<file path="src/rtl/ps2_autotyper.sv">
// PS/2 keyboard emulator that types a fixed scan-code script after reset and on each start edge.
// Define PS2_AUTOTYPER_BREAK_EN to follow every make code with F0 + make (key release).
module ps2_autotyper #(
    parameter int           CLK_MHZ        = 25,
    parameter int           PS2_KHZ        = 12,
    parameter int           SCRIPT_LEN     = 5,
    parameter logic [255:0] SCRIPT         = 256'h5A5A5A2132,
    parameter int           STARTUP_HALVES = 2400,
    parameter int           GAP_HALVES     = 24,
    parameter int           AUTO_START     = 1
) (
    input  logic       clk,
    input  logic       n_reset,
    input  logic       start,
    output logic       ps2clk,
    output logic       ps2data,
    output logic       busy,
    output logic       done,
    output logic [7:0] byte_count
);

    localparam int          HALF         = (CLK_MHZ * 1000) / (2 * PS2_KHZ);
    localparam logic [15:0] HALF_LAST    = 16'(HALF - 1);
    localparam logic [15:0] STARTUP_LAST = 16'(STARTUP_HALVES - 1);
    localparam logic [15:0] GAP_LAST     = 16'(GAP_HALVES - 1);
    localparam logic [4:0]  IDX_LAST     = 5'(SCRIPT_LEN - 1);
`ifdef PS2_AUTOTYPER_BREAK_EN
    localparam logic [1:0]  SUB_LAST     = 2'd2;
`else
    localparam logic [1:0]  SUB_LAST     = 2'd0;
`endif

    typedef enum logic [2:0] {
        S_IDLE, S_STARTUP, S_LOAD, S_BIT_HI, S_BIT_LO, S_GAP, S_FINISH
    } state_t;

    state_t      state_q, state_d;
    logic [15:0] hcnt_q, hcnt_d;
    logic [15:0] halves_q, halves_d;
    logic [3:0]  bitn_q, bitn_d;
    logic [4:0]  idx_q, idx_d;
    logic [1:0]  sub_q, sub_d;
    logic [7:0]  cnt_q, cnt_d;
    logic        done_q, done_d;
    logic        auto_q, auto_d;
    logic        start_q;
    logic [10:0] frame_q;
    logic        load_en, shift_en;
    logic        half_end, start_rise;
    logic [7:0]  byte_sel;

    assign half_end   = (hcnt_q == HALF_LAST);
    assign start_rise = start & ~start_q;

    // sub_q selects make / F0 / make within one script entry when releases are enabled
`ifdef PS2_AUTOTYPER_BREAK_EN
    assign byte_sel = (sub_q == 2'd1) ? 8'hF0 : SCRIPT[{idx_q, 3'b000} +: 8];
`else
    assign byte_sel = SCRIPT[{idx_q, 3'b000} +: 8];
`endif

    always_comb begin
        state_d  = state_q;
        hcnt_d   = 16'd0;
        halves_d = halves_q;
        bitn_d   = bitn_q;
        idx_d    = idx_q;
        sub_d    = sub_q;
        cnt_d    = cnt_q;
        done_d   = done_q;
        auto_d   = auto_q;
        load_en  = 1'b0;
        shift_en = 1'b0;

        if (state_q inside {S_STARTUP, S_BIT_HI, S_BIT_LO, S_GAP})
            hcnt_d = half_end ? 16'd0 : hcnt_q + 16'd1;

        case (state_q)
            S_IDLE: begin
                idx_d    = 5'd0;
                sub_d    = 2'd0;
                halves_d = 16'd0;
                if (auto_q) begin
                    auto_d  = 1'b0;
                    state_d = S_STARTUP;
                end else if (start_rise) begin
                    done_d  = 1'b0;
                    cnt_d   = 8'd0;
                    state_d = S_LOAD;
                end
            end
            S_STARTUP: begin
                if (half_end) begin
                    if (halves_q == STARTUP_LAST) begin
                        halves_d = 16'd0;
                        state_d  = S_LOAD;
                    end else begin
                        halves_d = halves_q + 16'd1;
                    end
                end
            end
            S_LOAD: begin
                load_en = 1'b1;
                bitn_d  = 4'd0;
                state_d = S_BIT_HI;
            end
            S_BIT_HI: begin
                if (half_end) state_d = S_BIT_LO;
            end
            S_BIT_LO: begin
                if (half_end) begin
                    if (bitn_q != 4'd10) begin
                        bitn_d   = bitn_q + 4'd1;
                        shift_en = 1'b1;
                        state_d  = S_BIT_HI;
                    end else begin
                        cnt_d   = (cnt_q == 8'hFF) ? cnt_q : cnt_q + 8'd1;
                        state_d = S_GAP;
                    end
                end
            end
            S_GAP: begin
                if (half_end) begin
                    if (halves_q == GAP_LAST) begin
                        halves_d = 16'd0;
                        if (sub_q != SUB_LAST) begin
                            sub_d   = sub_q + 2'd1;
                            state_d = S_LOAD;
                        end else if (idx_q == IDX_LAST) begin
                            done_d  = 1'b1;
                            state_d = S_FINISH;
                        end else begin
                            sub_d   = 2'd0;
                            idx_d   = idx_q + 5'd1;
                            state_d = S_LOAD;
                        end
                    end else begin
                        halves_d = halves_q + 16'd1;
                    end
                end
            end
            S_FINISH: state_d = S_IDLE;
            default:  state_d = S_IDLE;
        endcase
    end

    always_ff @(posedge clk or negedge n_reset) begin
        if (!n_reset) begin
            state_q  <= S_IDLE;
            hcnt_q   <= 16'd0;
            halves_q <= 16'd0;
            bitn_q   <= 4'd0;
            idx_q    <= 5'd0;
            sub_q    <= 2'd0;
            cnt_q    <= 8'd0;
            done_q   <= 1'b0;
            auto_q   <= (AUTO_START != 0);
            start_q  <= 1'b0;
        end else begin
            state_q  <= state_d;
            hcnt_q   <= hcnt_d;
            halves_q <= halves_d;
            bitn_q   <= bitn_d;
            idx_q    <= idx_d;
            sub_q    <= sub_d;
            cnt_q    <= cnt_d;
            done_q   <= done_d;
            auto_q   <= auto_d;
            start_q  <= start;
        end
    end

    // Frame is {stop, odd parity, data, start}, shifted out LSB first; only observed in bit states
    always_ff @(posedge clk) begin
        if (load_en)
            frame_q <= {1'b1, ~^byte_sel, byte_sel, 1'b0};
        else if (shift_en)
            frame_q <= {1'b1, frame_q[10:1]};
    end

    assign ps2clk     = (state_q != S_BIT_LO);
    assign ps2data    = (state_q inside {S_BIT_HI, S_BIT_LO}) ? frame_q[0] : 1'b1;
    assign busy       = state_q inside {S_STARTUP, S_LOAD, S_BIT_HI, S_BIT_LO, S_GAP};
    assign done       = done_q;
    assign byte_count = cnt_q;

endmodule

</file>
<file path="config.mk">
export PLATFORM = ihp-sg13g2
export DESIGN_NAME = ps2_autotyper
export DESIGN_NICKNAME = d
export VERILOG_FILES = /design/src/rtl/ps2_autotyper.sv
export SDC_FILE = /design/constraint.sdc
export NUM_CORES = 1
export LEC_CHECK = 0
export ABC_AREA = 1
export BUFFER_PORTS_ARGS = -buffer_cell sg13g2_buf_2
export CORE_MARGIN = 20
export CORE_UTILIZATION = 51
export DETAILED_ROUTE_END_ITERATION = 8
export HOLD_SLACK_MARGIN = 0.05
export PLACE_DENSITY = 0.82
export RECOVER_POWER = 100
export REMOVE_ABC_BUFFERS = 1
export SYNTH_ARGS = -nofsm -noshare
export SYNTH_HDL_FRONTEND = slang
export SYNTH_SLANG_ARGS = --single-unit
</file>
<file path="constraint.sdc">
create_clock -name clk -period 1.8 [get_ports clk]
set_clock_uncertainty 0.05 [all_clocks]
set_input_delay 0.18 -clock clk [delete_from_list [all_inputs] [get_ports clk]]
set_output_delay 0.18 -clock clk [all_outputs]
set_load 0.1 [all_outputs]
</file>
==> results of run 1 <==
[sequential cells by signal (all words and copies together), names as in the netlist]
signal	flops
start_q	1
done	1
sub_q	2
bitn_q	4
idx_q	5
byte_count	8
frame_q	10
state_q	3
hcnt_q	16
halves_q	16
auto_q	1
[worst max-delay path, delay by kind of cell, from the launching register on]
family,cells,cell delay [ps]
and+or+nand+nor,4,340
buffers and inverters,3,380
AOI/OAI and AO/OA,1,130
DFF,1,230
[cells by family after synthesis]
kind of cell,after synthesis,share of synthesized area
AND/OR/NAND/NOR,186,0.2671
other,1,0.001197
buffers and inverters,74,0.07030
flip-flops,67,0.5411
AO/OA/AOI/OAI,76,0.1178
XOR/XNOR,1,0.002393
[path summary, 6_finish.rpt]
| kind | from | to | slack [ps] | depth (start not counted) |
|---|---|---|---|---|
| hold / removal | halves_q[2]$_DFFE_PN0P_ | halves_q[2]$_DFFE_PN0P_ | 240 | 1 |
| setup / recovery | state_q[0]$_DFFE_PN0P_ | busy | 170 | 8 |
| hold reg to reg | halves_q[2]$_DFFE_PN0P_ | halves_q[2]$_DFFE_PN0P_ | 240 | 1 |
| setup reg to reg | byte_count[0]$_DFFE_PN0P_ | byte_count[6]$_DFFE_PN0P_ | 170 | 13 |
| min in group asynchronous | n_reset | byte_count[2]$_DFFE_PN0P_ | 470 | 2 |
| max in group asynchronous | n_reset | hcnt_q[13]$_DFF_PN0_ | 710 | 4 |
[final cells by class]
type	instances	share of cell area
flip-flops and latches	67	0.4748
multi-input cells	263	0.3409
inverters	72	0.05853
clock buffers	17	0.05669
repair buffers	42	0.04829
tie cells	10	0.01050
clock inverters	13	0.01024
[layer usage]
metal,part of all wire,up-vias
Metal1,-,1518
Metal5,0,-
Metal3,0.42,76
Metal4,0.034,0
Metal2,0.55,1346
[what timing repair did]
item / 4_1_cts / 5_1_grt
setup buffers: 0 / 7
setup endpoints to repair: 0 / 15
resized for setup: 0 / 8
endpoints found under the hold margin: 5 / 0
hold buffers: 2 / 0
[power groups by stage]
stage | sequential, mW | combinational (mW) | clock (mW)
after floorplan | 2.00 | 0.00228 | 0
after global placement | 2.00 | 0.0236 | 0
after detailed placement | 2.00 | 0.0239 | 0
after CTS | 1.98 | 0.0268 | 1.13
after global routing | 1.98 | 0.0290 | 1.19
final | 1.98 | 0.0261 | 1.12
[synthesized netlist by cell type, types with 7 or more instances]
master            n  share of area
sg13g2_nor2b_1    7          0.010
sg13g2_a21oi_1   29          0.043
sg13g2_nor2_1    53          0.063
sg13g2_nand4_1    8          0.014
sg13g2_nand2_1   47          0.056
sg13g2_nand3_1   10          0.015
sg13g2_o21ai_1   39          0.058
sg13g2_nor4_1     8          0.014
sg13g2_nand2_2    8          0.014
sg13g2_dfrbpq_1  67           0.54
sg13g2_nor3_1    24          0.036
sg13g2_inv_1     66          0.059
[stage by stage]
step                cell area [um^2]  hold slack [ps]
floorplan                       6115            162.2
global placement                6379            227.7
detailed placement              6379            233.5
CTS                             6875            243.7
global route                    6913            256.0
finish                          6913            243.0
==> metrics.txt, run 1 <==
pre-CTS setup slack around 110 ps; half-perimeter wire length after placement ~7.3 mm; number of tap cells inserted 0; TritonCTS clock tree built; largest incremental delay on the critical path 230 ps; count of boundary I/O pins 15; grt Metal3 use 0.09312; post-synth design cell area about 0.0061 mm^2; die width 149.1 um; power density normalized to cell area 451.6 mW/mm^2; sum of routed wire length over all layers 9.689 mm; maximum vdd ir drop between 5000 and 6000 uV; clk root buf sg13g2_buf_4; peak-usage layer in the global routing report Metal2; Metal3 WL post-DR 4.037 mm; relative slew slack 0.8302; run status complete, but fails checks; Int Pwr 2.677 mW; reported leakage power around 320 nW; area added between synthesis and finish 13.97%; sequential fraction of design power 0.634; Least-Margin Pin Slew 425.8 ps; # port buffers 14; classification of the worst setup path flop to primary output; Die Y roughly 150 um; logic gate share of total power 0.008; antenna violations before repair 0; leading cell type in the layout, fill and taps excluded sg13g2_inv_1; data required time at the worst endpoint 1570 ps; Worst setup SP type flop; count of warnings emitted by yosys 1; routed vias around 2900; violations in the final reports fanout limit; number of clock sinks 67; share of final-layout standard cells stronger than drive strength 1 0.09091; later-pin clock latency in the skew report roughly 330 ps; Total Nets Final around 480; most frequently used flop master after synthesis sg13g2_dfrbpq_1; worst-path cell chain nor2_2 -> nand2_2 -> inv_2 -> a21o_1 -> nor2_1 -> buf_2 -> nand2_1 -> buf_4; area occupied by multi-input gates between 0.002 and 0.0025 mm^2; combined global-route utilization of all metal layers 0.06283; data arrival time at the worst-slack endpoint between 1000 and 1500 ps; effective utilization at floorplan 0.5283; count of endpoints failing setup in the final report 0; total power ~3.1 mW; top achievable clock speed around 610 MHz; standard-cell rows 28; setup slack after layout 165.1 ps; Synth Instances 405; number of placed cells counting well taps ~450; Period minus WS final around 1600 ps; Core Box Area between 0.01 and 0.015 mm^2; diodes inserted 0; Num CTS Buffers 17; switching component of the power between 0.4 and 0.5 mW; CP max-delay cell sg13g2_dfrbpq_1; mean instance size in the synthesized netlist 14.98 um^2; Sw Ratio 0.1424; Hold Crit Class flop to flop; count of max-cap constraint violations 0; synthesis-stage register bit count 67; vias in the first global route 2809; hold violation total from the final report 0; number of buffers on the longest clock path 2; Metal4 track utilization from global routing 0.0002113; Storage cell area approximately 0.0033 mm^2; max-fanout violation count 1; Via density between 6 and 7; endpoint class of the critical path primary output; Die Outline Area about 0.022 mm^2; final core utilization 0.6021; Slew Limit Fails 0; detailed-routing wirelength on Metal2 ~5.3 mm; setup repair after global routing missed its margin no; DRC marker count from the first detailed-route iteration 188; number of H-tree levels 4; gp weighted congestion around 0.45; largest fanout on the critical path 7; average wire per standard cell around 20 um; sum of negative setup slack 0 ps; first-pass detailed-route iteration total 4; largest net degree at the start of global routing 17; remaining number of nets flagged by the antenna check after routing 0; GR Util Metal2 0.1671; Unique masters post-synth 30; wire length of the first global-routing pass 15.93 mm; Clk pwr share 0.357; Clk pin slew, worst setup/hold paths 30 ps; Metal4 wire length around 330 um; Final Cycle Share 0.9083; final global-route overflow total 0; sequential share of the synthesized area 0.5411; most frequent cells in the layout sg13g2_inv_1, sg13g2_dfrbpq_1, sg13g2_nor2_1; filler cell count in the final layout between 600 and 700; final standard cell count with taps included and fillers excluded about 480; post-detailed-route DRC marker count 0
No activity file was read; power rests on OpenSTA's default activity.
==> inputs of run 2 (changes only) <==
Settings changed: CORE_ASPECT_RATIO set to 0.75.
==> metrics.txt, run 2 (synthesis results as in run 1) <==
sum of routed wire length over all layers 10.09 mm (+4.1%); final core utilization 0.6070 (+0.004943); Core Box Area 0.01141 mm^2 (-0.63%); area occupied by multi-input gates 0.002346 mm^2 (-0.46%); routed vias 2932 (-0.27%); CP max-delay cell sg13g2_nor4_1; Least-Margin Pin Slew 433.7 ps (+7.955 ps); gp weighted congestion 0.5012 (+11%); hold violation total from the final report 0 (unchanged); power density normalized to cell area 452.1 mW/mm^2 (+0.11%); share of final-layout standard cells stronger than drive strength 1 0.08848 (-0.002432); number of placed cells counting well taps 446 (+0.22%); Via density 6.033 (-0.68%); largest fanout on the critical path 7 (unchanged); data required time at the worst endpoint 1940 ps (+370 ps); Storage cell area 0.003282 mm^2 (unchanged); number of H-tree levels 4 (unchanged); largest net degree at the start of global routing 17 (unchanged); leading registers by flop count halves_q x16, hcnt_q x16, frame_q x10; data arrival time at the worst-slack endpoint 1800 ps (+400 ps); count of max-cap constraint violations 0 (unchanged); number of tap cells inserted 0 (unchanged); post-detailed-route DRC marker count 0 (unchanged); area added between synthesis and finish 14.18%; filler cell count in the final layout 604 (-0.49%); Clk pwr share 0.359 (+0.002); number of buffers on the longest clock path 2 (unchanged); Num CTS Buffers 17 (unchanged); reported leakage power 314.1 nW (-2.1%); most frequent cells in the layout sg13g2_inv_1, sg13g2_dfrbpq_1, sg13g2_nor2_1; Worst setup SP type flop; Period minus WS final 1660 ps (+24.63 ps); antenna violations before repair 0 (unchanged); switching component of the power 0.4536 mW (+2.0%); die width 165.9 um (+11%); leading cell type in the layout, fill and taps excluded sg13g2_inv_1; largest incremental delay on the critical path 280 ps (+50 ps); Slew Limit Fails 0 (unchanged); top achievable clock speed 602.6 MHz (-1.5%); TritonCTS clock tree built; effective utilization at floorplan 0.5316 (+0.003361); count of endpoints failing setup in the final report 0 (unchanged); # port buffers 14 (unchanged); endpoint class of the critical path flop; worst-path cell chain nor4_1 -> nand4_1 -> o21ai_1 -> nand2_2 -> nor2_2 -> nand2_2 -> inv_4 -> nand2_1 -> o21ai_1; Sw Ratio 0.1449 (+0.002440); maximum vdd ir drop 15880 uV (+190%); relative slew slack 0.8270 (-0.003173); Die Outline Area 0.02231 mm^2 (+0.41%); logic gate share of total power 0.009 (about the same); Clk pin slew, worst setup/hold paths 30 ps (about the same); standard-cell rows 24 (-14%); Int Pwr 2.677 mW (about the same); number of clock sinks 67 (unchanged); average wire per standard cell 20.76 um (+3.7%); max-fanout violation count 1 (unchanged); DRC marker count from the first detailed-route iteration 228 (+21%); violations in the final reports fanout limit; Final Cycle Share 0.9220 (+0.01368); combined global-route utilization of all metal layers 0.06531 (+0.002485); Hold Crit Class flop to flop; sequential fraction of design power 0.632 (-0.002); diodes inserted 0 (unchanged); first-pass detailed-route iteration total 4 (unchanged); half-perimeter wire length after placement 7.638 mm (+4.2%); final global-route overflow total 0 (unchanged); classification of the worst setup path flop to flop; count of boundary I/O pins 15 (unchanged); setup repair after global routing missed its margin yes; vias in the first global route 2858 (+1.7%); sum of negative setup slack 0 ps (unchanged); wire length of the first global-routing pass 16.83 mm (+5.6%); Total Nets Final 478 (+0.42%); remaining number of nets flagged by the antenna check after routing 0 (unchanged); final standard cell count with taps included and fillers excluded 486 (+0.41%); run status complete, but fails checks; later-pin clock latency in the skew report 330 ps (about the same); clk root buf sg13g2_buf_4; total power 3.131 mW (+0.29%); Die Y 134.4 um (-9.8%)
==> run 2: critical path, delay by kind of cell, from the launching register on <==
kind / cells / cell delay, ps
buffers and inverters: 1 / 50
AND/OR/NAND/NOR: 6 / 950
AO/OA/AOI/OAI: 2 / 250
flip-flops: 1 / 220
==> run 2: timing repair <==
item / 4_1_cts / 5_1_grt
hold endpoints to repair: 5 / 0
gates resized for setup: 0 / 4
setup buffers: 0 / 8
endpoints found under the setup margin: 0 / 11
hold buffers: 2 / 0
==> run 2: power by group through the flow <==
stage	sequential (mW)	combinational (mW)	clock (mW)
3_3_place_gp	2.00	0.0245	0
6_report	1.98	0.0267	1.12
5_1_grt	1.98	0.0306	1.20
2_1_floorplan	2.00	0.00228	0
4_1_cts	1.98	0.0279	1.14
3_5_place_dp	2.00	0.0253	0
==> run 2: per-layer routing <==
layer | routed length, um | vias to the layer above | track usage
Metal4 | 559 | 0 | 0.001048
Metal5 | 0 | - | 0
Metal1 | - | 1523 | -
Metal2 | 4969 | 1318 | 0.1620
Metal3 | 4559 | 91 | 0.1060
==> run 2: path summary, 6_finish.rpt <==
check,startpoint,end,slack [ps],cells past startpoint
worst max-delay path,halves_q[7]$_DFFE_PN0P_,idx_q[4]$_DFFE_PN0P_,140,9
worst min-delay path,halves_q[2]$_DFFE_PN0P_,halves_q[2]$_DFFE_PN0P_,240,1
worst max register to register,halves_q[7]$_DFFE_PN0P_,idx_q[4]$_DFFE_PN0P_,140,9
worst min register to register,halves_q[2]$_DFFE_PN0P_,halves_q[2]$_DFFE_PN0P_,240,1
max in group asynchronous,n_reset,byte_count[6]$_DFFE_PN0P_,710,4
min in group asynchronous,n_reset,hcnt_q[3]$_DFF_PN0_,450,2
==> run 2: final cells by class <==
type                       count  share of cell area
sequential                    67              0.4739
inverter                      72             0.05895
tie                           10             0.01048
clock buffer                  17             0.05659
clock inverter                13             0.01022
timing repair buffer          44             0.05109
multi-input combinational    263              0.3387
==> run 2: stage by stage <==
| step | hold WS (ps) | setup slack, ps | instance area, um^2 |
|---|---|---|---|
| 6_report | 241.5 | 140.5 | 6926 |
| 2_1_floorplan | 162.2 | 11.48 | 6115 |
| 3_5_place_dp | 231.7 | 123.2 | 6389 |
| 4_1_cts | 241.0 | 50.74 | 6884 |
| 5_1_grt | 239.5 | -32.48 | 6926 |
| 3_3_place_gp | 231.0 | 148.8 | 6389 |
==> inputs of run 3 (changes only) <==
Settings changed: CELL_PAD_IN_SITES_DETAIL_PLACEMENT set to 0, CELL_PAD_IN_SITES_GLOBAL_PLACEMENT set to 1, CORE_UTILIZATION 51 to 48, PLACE_DENSITY 0.82 to 0.93.
==> metrics.txt, run 3 (synthesis results as in run 1) <==
number of H-tree levels 4 (unchanged); antenna violations before repair 0 (unchanged); largest incremental delay on the critical path 220 ps (-60 ps); Die Outline Area 0.02332 mm^2 (+4.5%); wire length of the first global-routing pass 16.65 mm (-1.1%); share of final-layout standard cells stronger than drive strength 1 0.08264 (-0.005833); clk root buf sg13g2_buf_4; Worst setup SP type flop; number of placed cells counting well taps 448 (+0.45%); leading registers by flop count halves_q x16, hcnt_q x16, frame_q x10; endpoint class of the critical path primary output; largest net degree at the start of global routing 17 (unchanged); count of endpoints failing setup in the final report 0 (unchanged); combined global-route utilization of all metal layers 0.06158 (-0.003728); Period minus WS final 1657 ps (-2.945 ps); data required time at the worst endpoint 1570 ps (-370 ps); area added between synthesis and finish 13.55%; Final Cycle Share 0.9203 (-0.001636); gp weighted congestion 0.4551 (-9.2%); half-perimeter wire length after placement 7.775 mm (+1.8%); filler cell count in the final layout 679 (+12%); later-pin clock latency in the skew report 340 ps (about the same); sum of negative setup slack 0 ps (unchanged); TritonCTS clock tree built; die width 169.8 um (+2.3%); Least-Margin Pin Slew 423.1 ps (-10.58 ps); Core Box Area 0.01225 mm^2 (+7.3%); max-fanout violation count 1 (unchanged); total buffers and inverters traversed by the critical path 3 (+2); maximum vdd ir drop 7968 uV (-50%); average wire per standard cell 20.89 um (+0.64%); hold violation total from the final report 0 (unchanged); most frequent cell on the critical path sg13g2_nor2_1; setup repair after global routing missed its margin no; final standard cell count with taps included and fillers excluded 484 (-0.41%); number of tap cells inserted 0 (unchanged); # port buffers 14 (unchanged); CP max-delay cell sg13g2_dfrbpq_1; Num CTS Buffers 17 (unchanged); Via density 5.971 (-1.0%); largest fanout on the critical path 7 (unchanged); run status complete, but fails checks; sum of routed wire length over all layers 10.11 mm (+0.23%); data arrival time at the worst-slack endpoint 1430 ps (-370 ps); post-detailed-route DRC marker count 0 (unchanged); Slew Limit Fails 0 (unchanged); power density normalized to cell area 453.7 mW/mm^2 (+0.36%); reported leakage power 367.2 nW (+17%); relative slew slack 0.8313 (+0.004220); first-pass detailed-route iteration total 4 (unchanged); count of max-cap constraint violations 0 (unchanged); vias in the first global route 2915 (+2.0%); number of buffers on the longest clock path 2 (unchanged); leading cell type in the layout, fill and taps excluded sg13g2_inv_1; DRC marker count from the first detailed-route iteration 109 (-52%); Hold Crit Class flop to flop; Clk pin slew, worst setup/hold paths 30 ps (about the same); Die Y 137.4 um (+2.2%); number of clock sinks 67 (unchanged); diodes inserted 0 (unchanged); Top Family by Delay on Critical Path buffers and inverters; total power 3.125 mW (-0.19%); classification of the worst setup path flop to primary output; Total Nets Final 476 (-0.42%); effective utilization at floorplan 0.4953 (-0.03639); violations in the final reports fanout limit; standard-cell rows 25 (+4.2%); remaining number of nets flagged by the antenna check after routing 0 (unchanged); top achievable clock speed 603.6 MHz (+0.18%); count of boundary I/O pins 15 (unchanged); final global-route overflow total 0 (unchanged); routed vias 2890 (-1.4%); worst-path cell chain nor2_1 -> nand2_2 -> inv_2 -> a21o_1 -> nor2_1 -> buf_1 -> nand2_1 -> buf_2; most frequent cells in the layout sg13g2_inv_1, sg13g2_dfrbpq_1, sg13g2_nor2_1
-- run 3: final cells by class --
| cell class | count | area (um^2) | area share |
|---|---|---|---|
| inverters | 72 | 408.2 | 0.05927 |
| repair buffers | 42 | 326.6 | 0.04742 |
| tie cells | 10 | 72.58 | 0.01054 |
| clock buffers | 17 | 391.9 | 0.05690 |
| clock inverters | 13 | 70.76 | 0.01027 |
| multi-input cells | 263 | 2335 | 0.3390 |
| flip-flops and latches | 67 | 3282 | 0.4766 |
-- run 3: stage by stage --
stage	hold WS [ps]	area (um^2)	utilization	setup slack [ps]
5_1_grt	258.5	6887	0.5624	7.903
3_5_place_dp	228.7	6403	0.5228	100.6
2_1_floorplan	162.2	6115	-	11.48
4_1_cts	237.7	6898	0.5633	65.95
3_3_place_gp	224.4	6403	0.5228	132.8
6_report	237.2	6887	0.5624	143.4
-- run 3: final timing paths --
path                            cells past startpoint                 startpoint                         to  slack [ps]
worst max-delay path                                8     state_q[0]$_DFFE_PN0P_                       busy         140
worst min-delay path                                1    halves_q[2]$_DFFE_PN0P_    halves_q[2]$_DFFE_PN0P_         240
worst max register to register                     12  byte_count[0]$_DFFE_PN0P_  byte_count[3]$_DFFE_PN0P_         170
worst min register to register                      1    halves_q[2]$_DFFE_PN0P_    halves_q[2]$_DFFE_PN0P_         240
max in group asynchronous                           4                    n_reset       idx_q[2]$_DFFE_PN0P_         750
min in group asynchronous                           2                    n_reset        hcnt_q[3]$_DFF_PN0_         390
-- run 3: layer usage --
layer / global-route usage / routed length [um] / up-vias
Metal1: - / - / 1514
Metal2: 0.1421 / 5121 / 1326
Metal3: 0.1076 / 4795 / 50
Metal4: 0 / 195 / 0
Metal5: 0 / 0 / -
-- run 3: report_power, final --
group | switching (mW) | total (mW) | internal (mW)
Sequential | 0.000237 | 1.98 | 1.98
Combinational | 0.0216 | 0.0279 | 0.00630
Clock | 0.426 | 1.12 | 0.691
-- run 3: repair_timing --
action | 4_1_cts | 5_1_grt
resized for setup | 0 | 0
endpoints found under the setup margin | 0 | 3
endpoints found under the hold margin | 3 | 0
hold buffers | 2 | 0
setup buffers | 0 | 4
